==> config.mk <==
export PLATFORM = ihp-sg13g2
export DESIGN_NAME = sync_dualram_param_flat
export DESIGN_NICKNAME = d
export VERILOG_FILES = /design/src/rtl/dualram_pkg.sv /design/src/rtl/sync_dualram_param_if.sv /design/src/rtl/dualram_rd_pipe.sv /design/src/rtl/sync_dualram_param.sv /design/src/flat_wrapper.sv
export SDC_FILE = /design/constraint.sdc
export NUM_CORES = 1
export LEC_CHECK = 0
export ABC_AREA = 1
export BUFFER_PORTS_ARGS = -buffer_cell sg13g2_buf_4
export CORE_MARGIN = 25
export CORE_UTILIZATION = 50
export DETAILED_ROUTE_END_ITERATION = 6
export GPL_TIMING_DRIVEN = 0
export PLACE_DENSITY = 0.76
export SETUP_SLACK_MARGIN = 0.3
export SYNTH_ARGS = -nofsm -noshare
export SYNTH_HDL_FRONTEND = slang
export SYNTH_SLANG_ARGS = --single-unit
export TNS_END_PERCENT = 10
==> constraint.sdc <==
create_clock -name i_clk -period 1.4 [get_ports i_clk]
set_input_delay 0.35 -clock i_clk [delete_from_list [all_inputs] [get_ports i_clk]]
set_output_delay 0.35 -clock i_clk [all_outputs]
set_load 0.02 [all_outputs]
==> src/rtl/dualram_pkg.sv <==
// Shared types and constants for the synchronous dual-port RAM.
// Imported by the interface, read pipeline and top level.
package dualram_pkg;

    typedef enum logic {
        ST_CLEAR = 1'b0,
        ST_RUN   = 1'b1
    } state_t;

    localparam int RD_LAT_1 = 1;
    localparam int RD_LAT_2 = 2;

    localparam int BYPASS_READ_OLD = 0;
    localparam int BYPASS_READ_NEW = 1;

endpackage

==> src/rtl/sync_dualram_param_if.sv <==
// Request/response bundle of the dual-port RAM.
// The master drives requests; the slave (RAM) returns read data and status.
interface sync_dualram_param_if
    import dualram_pkg::*;
#(
    parameter int DATA_WIDTH = 8,
    parameter int ADDR_WIDTH = 4
);
    logic                  i_cs;
    logic                  i_wr_enb;
    logic [ADDR_WIDTH-1:0] i_wr_addr;
    logic [DATA_WIDTH-1:0] i_wr_data;
    logic                  i_rd_enb;
    logic [ADDR_WIDTH-1:0] i_rd_addr;
    logic [DATA_WIDTH-1:0] o_rd_data;
    logic                  o_rd_valid;
    logic                  o_busy;

    modport master (
        output i_cs, i_wr_enb, i_wr_addr, i_wr_data,
        output i_rd_enb, i_rd_addr,
        input  o_rd_data, o_rd_valid, o_busy
    );

    modport slave (
        input  i_cs, i_wr_enb, i_wr_addr, i_wr_data,
        input  i_rd_enb, i_rd_addr,
        output o_rd_data, o_rd_valid, o_busy
    );

endinterface

==> src/rtl/dualram_rd_pipe.sv <==
// Read result pipeline of 1 or 2 stages.
// Each stage only loads on a valid result, so the output holds between reads.
module dualram_rd_pipe
    import dualram_pkg::*;
#(
    parameter int DATA_WIDTH = 8,
    parameter int RD_LATENCY = 1
) (
    input  logic                  i_clk,
    input  logic                  i_rst,
    input  logic                  i_valid,
    input  logic [DATA_WIDTH-1:0] i_data,
    output logic                  o_valid,
    output logic [DATA_WIDTH-1:0] o_data
);

    logic [DATA_WIDTH-1:0] r_data [RD_LATENCY];
    logic [RD_LATENCY-1:0] r_valid;

    always_ff @(posedge i_clk) begin
        if (i_rst) begin
            r_valid <= '0;
            for (int i = 0; i < RD_LATENCY; i++) begin
                r_data[i] <= '0;
            end
        end else begin
            r_valid[0] <= i_valid;
            if (i_valid) begin
                r_data[0] <= i_data;
            end
            for (int i = 1; i < RD_LATENCY; i++) begin
                r_valid[i] <= r_valid[i-1];
                if (r_valid[i-1]) begin
                    r_data[i] <= r_data[i-1];
                end
            end
        end
    end

    assign o_valid = r_valid[RD_LATENCY-1];
    assign o_data  = r_data[RD_LATENCY-1];

endmodule

==> src/rtl/sync_dualram_param.sv <==
// Simple dual-port RAM with post-reset clear sequencer, range checks,
// selectable collision behaviour and 1/2-cycle read latency.
module sync_dualram_param
    import dualram_pkg::*;
#(
    parameter int DATA_WIDTH = 8,
    parameter int ADDR_WIDTH = 4,
    parameter int DEPTH      = 16,
    parameter int RD_LATENCY = 1,
    parameter int BYPASS     = 0
) (
    input  logic                 i_clk,
    input  logic                 i_rst,
    sync_dualram_param_if.slave  if_bus
);

    if (RD_LATENCY != RD_LAT_1 && RD_LATENCY != RD_LAT_2) begin : g_bad_lat
        $error("RD_LATENCY must be 1 or 2");
    end
    if (DEPTH < 1 || DEPTH > (1 << ADDR_WIDTH)) begin : g_bad_depth
        $error("DEPTH must be in 1 .. 2**ADDR_WIDTH");
    end

    localparam logic [ADDR_WIDTH-1:0] LAST_ADDR = ADDR_WIDTH'(DEPTH - 1);
    localparam logic [ADDR_WIDTH:0]   DEPTH_W   = (ADDR_WIDTH + 1)'(DEPTH);

    logic [DATA_WIDTH-1:0] r_mem [DEPTH];
    state_t                r_state;
    state_t                w_state_nxt;
    logic [ADDR_WIDTH-1:0] r_clr_ptr;
    logic [ADDR_WIDTH-1:0] w_clr_ptr_nxt;
    logic                  r_busy;
    logic                  w_clr_we;
    logic                  w_run;
    logic                  w_wr_ok;
    logic                  w_rd_req;
    logic                  w_rd_in_rng;
    logic                  w_collide;
    logic [DATA_WIDTH-1:0] w_rd_word;

    always_comb begin
        w_state_nxt   = r_state;
        w_clr_ptr_nxt = r_clr_ptr;
        w_clr_we      = 1'b0;
        unique case (r_state)
            ST_CLEAR: begin
                w_clr_we = 1'b1;
                if (r_clr_ptr == LAST_ADDR) begin
                    w_state_nxt   = ST_RUN;
                    w_clr_ptr_nxt = '0;
                end else begin
                    w_clr_ptr_nxt = r_clr_ptr + 1'b1;
                end
            end
            ST_RUN: begin
                w_state_nxt = ST_RUN;
            end
        endcase
    end

    always_ff @(posedge i_clk) begin
        if (i_rst) begin
            r_state   <= ST_CLEAR;
            r_clr_ptr <= '0;
            r_busy    <= 1'b1;
        end else begin
            r_state   <= w_state_nxt;
            r_clr_ptr <= w_clr_ptr_nxt;
            r_busy    <= (w_state_nxt == ST_CLEAR);
        end
    end

    assign w_run       = (r_state == ST_RUN);
    assign w_wr_ok     = w_run && if_bus.i_cs && if_bus.i_wr_enb
                         && ({1'b0, if_bus.i_wr_addr} < DEPTH_W);
    assign w_rd_req    = w_run && if_bus.i_cs && if_bus.i_rd_enb;
    assign w_rd_in_rng = {1'b0, if_bus.i_rd_addr} < DEPTH_W;
    assign w_collide   = w_wr_ok && (if_bus.i_wr_addr == if_bus.i_rd_addr);

    // Read-new forwards the incoming word; read-old sees the array before the edge.
    always_comb begin
        w_rd_word = '0;
        if (w_rd_in_rng) begin
            if (BYPASS == BYPASS_READ_NEW && w_collide) begin
                w_rd_word = if_bus.i_wr_data;
            end else begin
                w_rd_word = r_mem[if_bus.i_rd_addr];
            end
        end
    end

    always_ff @(posedge i_clk) begin
        if (!i_rst) begin
            if (w_clr_we) begin
                r_mem[r_clr_ptr] <= '0;
            end else if (w_wr_ok) begin
                r_mem[if_bus.i_wr_addr] <= if_bus.i_wr_data;
            end
        end
    end

    dualram_rd_pipe #(
        .DATA_WIDTH (DATA_WIDTH),
        .RD_LATENCY (RD_LATENCY)
    ) u_rd_pipe (
        .i_clk   (i_clk),
        .i_rst   (i_rst),
        .i_valid (w_rd_req),
        .i_data  (w_rd_word),
        .o_valid (if_bus.o_rd_valid),
        .o_data  (if_bus.o_rd_data)
    );

    assign if_bus.o_busy = r_busy;

endmodule

==> src/flat_wrapper.sv <==
// flat-port wrapper written by rule: the top's interface ports become plain ports
module sync_dualram_param_flat import dualram_pkg::*;
#(
    parameter int DATA_WIDTH = 8,
    parameter int ADDR_WIDTH = 4,
    parameter int DEPTH      = 16,
    parameter int RD_LATENCY = 1,
    parameter int BYPASS     = 0
)
  (i_clk, i_rst, if_bus_i_cs, if_bus_i_wr_enb, if_bus_i_wr_addr, if_bus_i_wr_data, if_bus_i_rd_enb, if_bus_i_rd_addr, if_bus_o_rd_data, if_bus_o_rd_valid, if_bus_o_busy);
  sync_dualram_param_if #(.DATA_WIDTH(DATA_WIDTH), .ADDR_WIDTH(ADDR_WIDTH)) if_bus_i ();
  input  logic i_clk;
  input  logic i_rst;
  input wire logic [$bits(if_bus_i.i_cs)-1:0] if_bus_i_cs;
  input wire logic [$bits(if_bus_i.i_wr_enb)-1:0] if_bus_i_wr_enb;
  input wire logic [$bits(if_bus_i.i_wr_addr)-1:0] if_bus_i_wr_addr;
  input wire logic [$bits(if_bus_i.i_wr_data)-1:0] if_bus_i_wr_data;
  input wire logic [$bits(if_bus_i.i_rd_enb)-1:0] if_bus_i_rd_enb;
  input wire logic [$bits(if_bus_i.i_rd_addr)-1:0] if_bus_i_rd_addr;
  output wire logic [$bits(if_bus_i.o_rd_data)-1:0] if_bus_o_rd_data;
  output wire logic [$bits(if_bus_i.o_rd_valid)-1:0] if_bus_o_rd_valid;
  output wire logic [$bits(if_bus_i.o_busy)-1:0] if_bus_o_busy;
  assign if_bus_i.i_cs = if_bus_i_cs;
  assign if_bus_i.i_wr_enb = if_bus_i_wr_enb;
  assign if_bus_i.i_wr_addr = if_bus_i_wr_addr;
  assign if_bus_i.i_wr_data = if_bus_i_wr_data;
  assign if_bus_i.i_rd_enb = if_bus_i_rd_enb;
  assign if_bus_i.i_rd_addr = if_bus_i_rd_addr;
  assign if_bus_o_rd_data = if_bus_i.o_rd_data;
  assign if_bus_o_rd_valid = if_bus_i.o_rd_valid;
  assign if_bus_o_busy = if_bus_i.o_busy;
  sync_dualram_param #(.DATA_WIDTH(DATA_WIDTH), .ADDR_WIDTH(ADDR_WIDTH), .DEPTH(DEPTH), .RD_LATENCY(RD_LATENCY), .BYPASS(BYPASS)) u_core (.i_clk(i_clk), .i_rst(i_rst), .if_bus(if_bus_i));
endmodule
==> results of run 1 <==
## per-layer routing
metal | part of all wire | up-vias | global-route usage
Metal1 | - | 3877 | -
Metal2 | 0.48 | 3669 | 0.2479
Metal3 | 0.42 | 449 | 0.1594
Metal4 | 0.092 | 14 | 0.01183
Metal5 | 0.0034 | - | 0
## flip-flops by register name, indices dropped and copies added, names as in the netlist
register,count
u_core.r_clr_ptr,4
u_core.r_state,1
u_core.u_rd_pipe.o_valid,1
u_core.u_rd_pipe.r_data,8
u_core.if_bus.o_busy,1
u_core.r_mem,128
## worst paths after layout
path / depth (start not counted) / start / to
worst max register to register: 14 / u_core.r_state / u_core.r_mem[9][7]
worst max-delay path: 14 / u_core.r_state / u_core.r_mem[9][7]
worst min register to register: 2 / u_core.r_mem[10][5] / u_core.r_mem[10][5]
worst min-delay path: 2 / i_rst / u_core.r_clr_ptr[1]
## power by group
group	total (mW)	internal, mW	switching, mW
Combinational	0.755	0.356	0.399
Clock	4.98	3.42	1.56
Sequential	5.54	5.54	0.00518
Total	11.3	9.31	1.96
## per-stage QoR
step                      instance area, um2  setup slack [ns]  TNS [ns]
after CTS                              19270           0.04255         0
after global routing                   19780           -0.1100    -5.832
final                                  19780          -0.03975   -0.1823
after detailed placement               16370           -0.7193    -86.43
after floorplan                        15530           0.06637         0
after global placement                 15890           -0.3843    -34.04
## cell families after synthesis
| group | after synthesis | synth area share |
|---|---|---|
| buf+inv | 163 | 0.1016 |
| other cells | 1 | 0.0005013 |
| compound gates | 20 | 0.01253 |
| simple gates | 711 | 0.4014 |
| flops | 143 | 0.4839 |
## synth_stat cells, types with 2 or more instances
master,number
a21oi_1,16
nand2_2,20
nand3b_1,8
inv_2,2
buf_4,11
nand3_1,214
dfrbpq_1,143
nor2_2,6
nand2b_1,40
buf_8,22
o21ai_1,4
nand2_1,374
nor2b_1,16
buf_2,2
nor2_1,26
nor3_1,5
buf_1,41
inv_1,85
## cell usage in the layout (no fill, tap or decap), types with 14 or more instances in the layout
| cell type | instances |
|---|---|
| nand3_1 | 214 |
| inv_1 | 99 |
| nand2_2 | 47 |
| dfrbpq_1 | 142 |
| nor2_1 | 25 |
| tiehi | 143 |
| buf_1 | 62 |
| buf_2 | 14 |
| nand2_1 | 347 |
| buf_4 | 46 |
| buf_16 | 45 |
| a21oi_1 | 15 |
| buf_8 | 76 |
| nand2b_1 | 40 |
| nor2b_1 | 16 |
## critical path: cells and delay by family, from the launching register on
kind | cells | cell delay [ns]
AO/OA/AOI/OAI | 1 | 0.10
AND/OR/NAND/NOR | 7 | 0.48
flip-flops | 1 | 0.19
buffers and inverters | 6 | 0.56
## repair_timing
action	4_1_cts	5_1_grt
endpoints found under the setup margin	136	136
pin swaps	42	82
setup buffers	23	4
gates resized for setup	166	65
## final cells by class
cell class	count	area share
buffer	76	0.06612
clock buffer	49	0.07603
clock inverter	15	0.004127
inverter	87	0.02421
multi-input combinational	731	0.3083
sequential	143	0.3542
tie	143	0.05246
timing repair buffer	118	0.1145
==> flow_summary.toml, run 1 <==
[status]
outcome = "finished with violations"
violations = "fanout limit, setup timing"

[sta]
finalHoldWorstSlack_ns = 0.1125
drv_fanout = 1
clock_skew_ns = 0.008613
timing.final.crit_share = 1.028
max_slew_margin = 0.8064
rsz0062_at_grt = "yes"
finalHoldViolations = 0
setup_slack_ns = -0.03975
slew_violations = 0
final-setup-viol-count = 13
worst_slew_pin_slew_ns = 0.4855
fmax_ghz = 0.6946
fin_crit_ns = 1.440

[critical_path]
rrSetupSlack_ns = -0.04
end_kind = "flop"
cp_cell_sequence = "nand2_2, nor3_2, buf_8, nand2_2, o21ai_1, inv_2, nor2_2, buf_8, buf_16, buf_16, nand2_2, buf_8, nand2_2, nand2_2"
slowest_delay_ns = 0.19
crit_path_frequent_cell = "nand2_2"
worstPathMaxFanout = 8
required_ns = 1.66
crit_type = "reg -> reg"
worstPathArrival_ns = 1.70
worst_setup_path_start_kind = "flop"
cp_slowest_cell = "dfrbpq_2"

[final_layout]
antenna_cells = 0
areaGrowthSynthToFinish_pct = 36.66
finish.utilization = 0.7020
layout-drive-gt1-share = 0.1769
seq_area_um2 = 7007
fin_nets = 1370
final_cells = 1362
multi_input_area_um2 = 6100
fillers = 1296

[clock_network]
root_buffer = "buf_8"
cts_buffers = 49
path_clk_slew_ns = 0.03
worstSkewPairLatency_ns = 0.38
cts_htree_levels = 5
holdBufCountCts = 0
clock_path_buffers = 3
cts_tree = "done"
clkSinkCount = 143

[logic_synthesis]
syn_area_per_cell_um2 = 13.95
synth_top_area_frac = 0.4839
synth_area_leaders = "dfrbpq_1 48%, nand2_1 19%, nand3_1 13%"
synth-seq-cells = 143
synth.yosys.warnings = 1
synth_cell_types = 21
netlist_area_um2 = 14480
ys.flop_type = "dfrbpq_1"
synth_sequential_area_ratio = 0.4839
syn_inst = 1038
synth_area_leader_cell = "dfrbpq_1"

[route]
dr_wl_metal3_um = 16420
firstDrtPassIters = 4
drcViolationCount = 0
wl_per_cell_um = 28.44
drtAntennaViolNets = 0
vias = 8009
metal2_length_um = 18590
metal4_length_um = 3582
wl_um = 38730
drtIter0Drc = 687
routed_via_density = 5.880

[pwr]
power.total_mw = 11.28
leakage_nw = 697.2
ir_drop_mv = 17.70
powerDensity_nw_per_um2 = 569.9

[global_route]
grt_pass1_wl_um = 54780
antenna_found_initial = 0
grt_remaining_overflow = 0
grt_max_degree = 17
grt_usage = 0.1021
grt_pass1_vias = 7587

[floorplan]
core_um2 = 28180
die_h_um = 220.2
ioPinCount = 31
start_util = 0.5137
tap_cells = 0
rows = 44
die_w_um = 220.2
dieArea_um2 = 48470

[worst_hold_path]
min_path_type = "in -> reg"

[placement]
io_buffers = 25
dpl.cell_count = 1271
post-dp-hpwl_um = 26750
globalplace.congestion = 0.5029

[run]
maxCapViolCount = 0
Note: power is estimated with default switching activity, not from simulation.
==> inputs of run 2 (changes only) <==
--- a/config.mk
+++ b/config.mk
@@ -8,10 +8,10 @@
 export ABC_AREA = 1
 export BUFFER_PORTS_ARGS = -buffer_cell sg13g2_buf_4
 export CORE_MARGIN = 25
-export CORE_UTILIZATION = 50
+export CORE_UTILIZATION = 55
 export DETAILED_ROUTE_END_ITERATION = 6
 export GPL_TIMING_DRIVEN = 0
-export PLACE_DENSITY = 0.76
+export PLACE_DENSITY = 0.82
 export SETUP_SLACK_MARGIN = 0.3
 export SYNTH_ARGS = -nofsm -noshare
 export SYNTH_HDL_FRONTEND = slang
==> run 2 against run 1 <==
Against the previous run:
- the run still ends with fanout limit, setup timing unresolved
- clock power is essentially flat
- global-route usage rose by 1.3 points
- sequential power about the same
- largest cell class unchanged
- largest power group unchanged
- highest routed layer unchanged
==> flow_summary.toml, run 2 (synthesized netlist as in run 1, its figures left out) <==
[placement]
dpl.cell_count = 1271
place_area_um2 = 16370
globalplace.congestion = 0.4804
io_buffers = 25
post-dp-hpwl_um = 26360

[worst_hold_path]
holdPathEnd = "u_core.r_clr_ptr[0]"
min_path_type = "in -> reg"
hold_depth = 2
hold_start = "i_rst"

[floorplan]
die_h_um = 212.2
ioPinCount = 31
dieArea_um2 = 45050
die_w_um = 212.2
core_um2 = 25680
start_util = 0.5637
tap_cells = 0
rows = 42

[clock_network]
path_clk_slew_ns = 0.03
clkSinkCount = 143
root_buffer = "buf_8"
clock_path_buffers = 3
cts_htree_levels = 5
worstSkewPairLatency_ns = 0.37
cts_buffers = 49
cts_tree = "done"
holdBufCountCts = 0

[global_route]
grt_usage = 0.1148
grt_pass1_wl_um = 57640
grt_max_degree = 17
grt_pass1_vias = 7802
antenna_found_initial = 0
grt_remaining_overflow = 0

[status]
violations = "fanout limit, setup timing"
outcome = "finished with violations"

[critical_path]
slowest_delay_ns = 0.19
timing.rr.end = "u_core.r_mem[9][4]"
required_ns = 1.64
cp_cell_sequence = "nand2_2, inv_2, nand3_1, buf_2, buf_8, nand2_2, nand3_1, buf_2, nor2_2, buf_8, buf_16, nand2_2, buf_2, nand2_1, nand2_1"
worstPathMaxFanout = 8
worst_setup_path_start_kind = "flop"
end_kind = "flop"
crit_type = "reg -> reg"
timing.rr.start = "u_core.r_state"
rrSetupSlack_ns = -0.09
cp_slowest_cell = "dfrbpq_2"
r2r_cells = 15
worstPathArrival_ns = 1.74

[sta]
rsz0062_at_grt = "yes"
worst_slew_pin_slew_ns = 0.2565
fmax_ghz = 0.6696
fin_crit_ns = 1.493
drv_fanout = 1
clock_skew_ns = 0.01092
tns_ns = -2.426
timing.final.crit_share = 1.067
finalHoldViolations = 0
final-setup-viol-count = 64
setup_slack_ns = -0.09337
max_slew_margin = 0.8977
slew_violations = 0

[route]
vias = 8314
firstDrtPassIters = 5
routed_via_density = 6.064
wl_per_cell_um = 29.85
wl_um = 40930
dr_wl_metal3_um = 16460
metal4_length_um = 5007
drcViolationCount = 0
drtAntennaViolNets = 0
metal2_length_um = 19260
drtIter0Drc = 828

[final_layout]
areaGrowthSynthToFinish_pct = 37.35
layout_commonest_cell = "nand2_1"
final_cell_mix = "339 x nand2_1, 214 x nand3_1, 143 x tiehi"
fin_nets = 1379
top_regs = "u_core.r_mem x128, u_core.u_rd_pipe.r_data x8, u_core.r_clr_ptr x4"
final_cells = 1371
finish.utilization = 0.7743
layout-drive-gt1-share = 0.1904
largest_reg_flops = 128
antenna_cells = 0
design_area_um2 = 19880
fillers = 1010
largest-register = "u_core.r_mem"

[pwr]
ir_drop_mv = 7.393
power.total_mw = 11.27
leakage_nw = 553.4
powerDensity_nw_per_um2 = 566.8

[run]
maxCapViolCount = 0
-- run 2: changes by cell type in the layout (fill, tap and decap cells not counted), sizes merged --
cell and change:
buf +9
-- run 2: how the worst max path moves through the flow --
stage                    from                  end  slack, ns  cells after the start
3_5_place_dp      if_bus_i_cs   u_core.r_mem[1][6]      -0.75                     15
3_3_place_gp      if_bus_i_cs  u_core.r_mem[11][6]      -0.38                     10
2_1_floorplan     if_bus_i_cs  u_core.r_mem[10][0]       0.07                     10
6_report       u_core.r_state   u_core.r_mem[9][4]      -0.09                     15
4_1_cts        u_core.r_state   u_core.r_mem[4][2]       0.02                     14
5_1_grt        u_core.r_state   u_core.r_mem[0][3]      -0.19                     15
-- run 2: final cells by class --
cell class	instances	area, um2	share of cell area
Sequential cell	143	7007	0.3524
Multi-Input combinational cell	731	6133	0.3084
Timing Repair Buffer	127	2277	0.1145
Clock buffer	49	1504	0.07565
Buffer	76	1363	0.06853
Tie cell	143	1038	0.05219
Inverter	87	480.8	0.02418
Clock inverter	15	81.65	0.004106
-- run 2: stage by stage --
step                hold slack [ns]  setup slack [ns]
floorplan                    0.2634           0.06637
global placement             0.2732           -0.3789
detailed placement           0.2763           -0.7508
CTS                         0.09673           0.02300
global route                0.08842           -0.1874
finish                       0.1115          -0.09337
-- run 2: power breakdown --
group / total (mW) / switching [mW] / internal, mW
clock: 4.98 / 1.56 / 3.42
combinational: 0.753 / 0.404 / 0.349
sequential: 5.54 / 0.00396 / 5.54
total: 11.3 / 1.97 / 9.30
-- run 2: critical path: cells and delay by family (launching register included) --
family	cells	cell delay, ns
and+or+nand+nor	8	0.55
buffers and inverters	7	0.60
DFF	1	0.19
-- run 2: repair_timing --
action | CTS | global route
pin swaps | 40 | 73
endpoints found under the setup margin | 136 | 137
resized for setup | 152 | 97
setup buffers | 19 | 17
hold endpoints to repair | 0 | 0
-- run 2: per-layer routing --
layer | track usage | share of wire | vias to the layer above
Metal5 | 0 | 0.0049 | -
Metal4 | 0.01326 | 0.12 | 25
Metal3 | 0.1711 | 0.40 | 621
Metal2 | 0.2893 | 0.47 | 3791
Metal1 | - | - | 3877
==> inputs of run 3 (changes only) <==
--- a/config.mk
+++ b/config.mk
@@ -7,11 +7,13 @@
 export LEC_CHECK = 0
 export ABC_AREA = 1
 export BUFFER_PORTS_ARGS = -buffer_cell sg13g2_buf_4
+export CELL_PAD_IN_SITES_DETAIL_PLACEMENT = 1
+export CELL_PAD_IN_SITES_GLOBAL_PLACEMENT = 1
 export CORE_MARGIN = 25
-export CORE_UTILIZATION = 55
+export CORE_UTILIZATION = 44
 export DETAILED_ROUTE_END_ITERATION = 6
 export GPL_TIMING_DRIVEN = 0
-export PLACE_DENSITY = 0.82
+export PLACE_DENSITY = 0.83
 export SETUP_SLACK_MARGIN = 0.3
 export SYNTH_ARGS = -nofsm -noshare
 export SYNTH_HDL_FRONTEND = slang
==> run 3 against run 2 <==
Against the previous run:
- the run still ends with fanout limit, setup timing unresolved
- cell area rose by 5.1%
- first-iteration DRC count fell by 26%
- clock skew rose by 0.014 ns
- non-clock buffer count did not move
==> flow_summary.toml, run 3 (synthesized netlist as in run 1, its figures left out) <==
[floorplan]
start_util = 0.4515
ioPinCount = 31
die_h_um = 231.4
dieArea_um2 = 53540
rows = 47
die_w_um = 231.4
core_um2 = 32060
tap_cells = 0

[route]
wl_um = 50530
routed_via_density = 6.223
firstDrtPassIters = 5
drtIter0Drc = 609
wl_per_cell_um = 36.85
dr_wl_metal3_um = 19890
metal2_length_um = 25900
drcViolationCount = 0
metal4_length_um = 4660
vias = 8532
drtAntennaViolNets = 0

[clock_network]
cts_buffers = 49
clkSinkCount = 143
cts_htree_levels = 5
clock_path_buffers = 3
cts_tree = "done"
worstSkewPairLatency_ns = 0.39
root_buffer = "buf_8"
path_clk_slew_ns = 0.03

[placement]
globalplace.congestion = 0.4786
place_area_um2 = 16370
io_buffers = 25
dpl.cell_count = 1271
post-dp-hpwl_um = 30150

[final_layout]
multi_input_area_um2 = 6379
final_cell_mix = "272 x nand2_1, 214 x nand3_1, 143 x tiehi"
fillers = 2084
finish.utilization = 0.6520
antenna_cells = 0
final_cells = 1371
largest-register = "u_core.r_mem"
seq_area_um2 = 7007
top_regs = "u_core.r_mem x128, u_core.u_rd_pipe.r_data x8, u_core.r_clr_ptr x4"
design_area_um2 = 20910
largest_reg_flops = 128
layout_commonest_cell = "nand2_1"
fin_nets = 1379
layout-drive-gt1-share = 0.2575
areaGrowthSynthToFinish_pct = 44.42

[critical_path]
required_ns = 1.64
crit_type = "reg -> reg"
crit_path_frequent_cell = "buf_16"
cp_cell_sequence = "nand2_2, nor3_2, buf_8, o21ai_1, buf_1, nor2_2, buf_8, buf_16, buf_16, buf_16, nand3_1, nand2_2"
worstPathArrival_ns = 1.75
slowest_delay_ns = 0.19
cp_slowest_cell = "dfrbpq_2"
end_kind = "flop"
worst_setup_path_start_kind = "flop"
worstPathMaxFanout = 8

[run]
maxCapViolCount = 0

[status]
outcome = "finished with violations"
violations = "fanout limit, setup timing"

[pwr]
combPwrFrac = 0.078
seqPwrFrac = 0.481
swShare = 0.1852
intPower_mw = 9.392
powerDensity_nw_per_um2 = 551.4
leakage_nw = 730.1
ir_drop_mv = 9.392
power_switching_mw = 2.135
p_clk_frac = 0.442

[sta]
timing.final.crit_share = 1.080
drv_fanout = 1
fin_crit_ns = 1.512
clock_skew_ns = 0.02479
slew_violations = 0
max_slew_margin = 0.8886
fmax_ghz = 0.6612
rsz0062_at_grt = "yes"
final-setup-viol-count = 97
worst_slew_pin_slew_ns = 0.2794
setup_slack_ns = -0.1124
finalHoldViolations = 0

[global_route]
grt_usage = 0.1129
grt_max_degree = 17
grt_remaining_overflow = 0
antenna_found_initial = 0
grt_pass1_vias = 8404
grt_pass1_wl_um = 66950

[worst_hold_path]
min_path_type = "in -> reg"
[run 3: cell count changes in the layout (fill, tap and decap cells not counted)]
cell / before / now
buf_16: 42 / 66
buf_2: 19 / 24
nand2_1: 339 / 272
buf_1: 62 / 39
nor2_1: 25 / 24
and3_1: 0 / 1
nor2_2: 7 / 8
nand2_2: 55 / 122
buf_4: 47 / 54
inv_8: 0 / 1
and3_2: 1 / 0
inv_2: 4 / 5
buf_8: 82 / 69
inv_1: 98 / 96
[run 3: repair_timing]
action,4_1_cts,5_1_grt
pin swaps,206,92
resized for setup,313,65
setup buffers,14,22
gates cloned,0,0
setup endpoints to repair,136,136
hold buffers,0,0
[run 3: power groups by stage]
stage          clock (mW)  combinational [mW]  sequential, mW
2_1_floorplan           0               0.340            5.59
3_3_place_gp            0               0.483            5.59
3_5_place_dp            0               0.537            5.59
4_1_cts              4.99               0.788            5.54
5_1_grt              5.30               0.937            5.54
6_report             5.09               0.897            5.54
[run 3: final cells by class]
cell class	instances	area share
Buffer	76	0.07689
Clock buffer	49	0.07194
Clock inverter	15	0.003905
Inverter	87	0.02369
Multi-Input combinational cell	731	0.3051
Sequential cell	143	0.3352
Tie cell	143	0.04964
Timing Repair Buffer	127	0.1336
[run 3: worst max-delay path, delay by kind of cell, from the launching register on]
family                 cells  cell delay [ns]
buffers and inverters      6             0.55
AOI/OAI and AO/OA          1             0.11
and+or+nand+nor            5             0.52
DFF                        1             0.19
[run 3: path summary, 6_finish.rpt]
path	depth (start not counted)	slack, ns	to	from
max reg2reg	12	-0.11	u_core.r_mem[12][7]	u_core.r_state
max	12	-0.11	u_core.r_mem[12][7]	u_core.r_state
min reg2reg	2	0.28	u_core.r_mem[14][2]	u_core.r_mem[14][2]
min	2	0.1	u_core.r_clr_ptr[1]	i_rst
[run 3: metrics by stage]
| step | setup slack [ns] | power, mW | hold slack [ns] | TNS (ns) |
|---|---|---|---|---|
| after floorplan | 0.06637 | 5.926 | 0.2634 | 0 |
| after global placement | -0.4633 | 6.071 | 0.2731 | -38.93 |
| after detailed placement | -0.7944 | 6.125 | 0.2761 | -94.56 |
| after CTS | -0.001382 | 11.32 | 0.09080 | -0.001382 |
| after global routing | -0.2346 | 11.77 | 0.02609 | -17.46 |
| final | -0.1124 | 11.53 | 0.09908 | -2.740 |
[run 3: routing by layer]
metal   vias to the layer above  global-route usage  share of wire
Metal4                       11             0.01437          0.092
Metal5                        -                   0         0.0014
Metal1                     3890                   -              -
Metal3                      510              0.1676           0.39
Metal2                     4121              0.2833           0.51
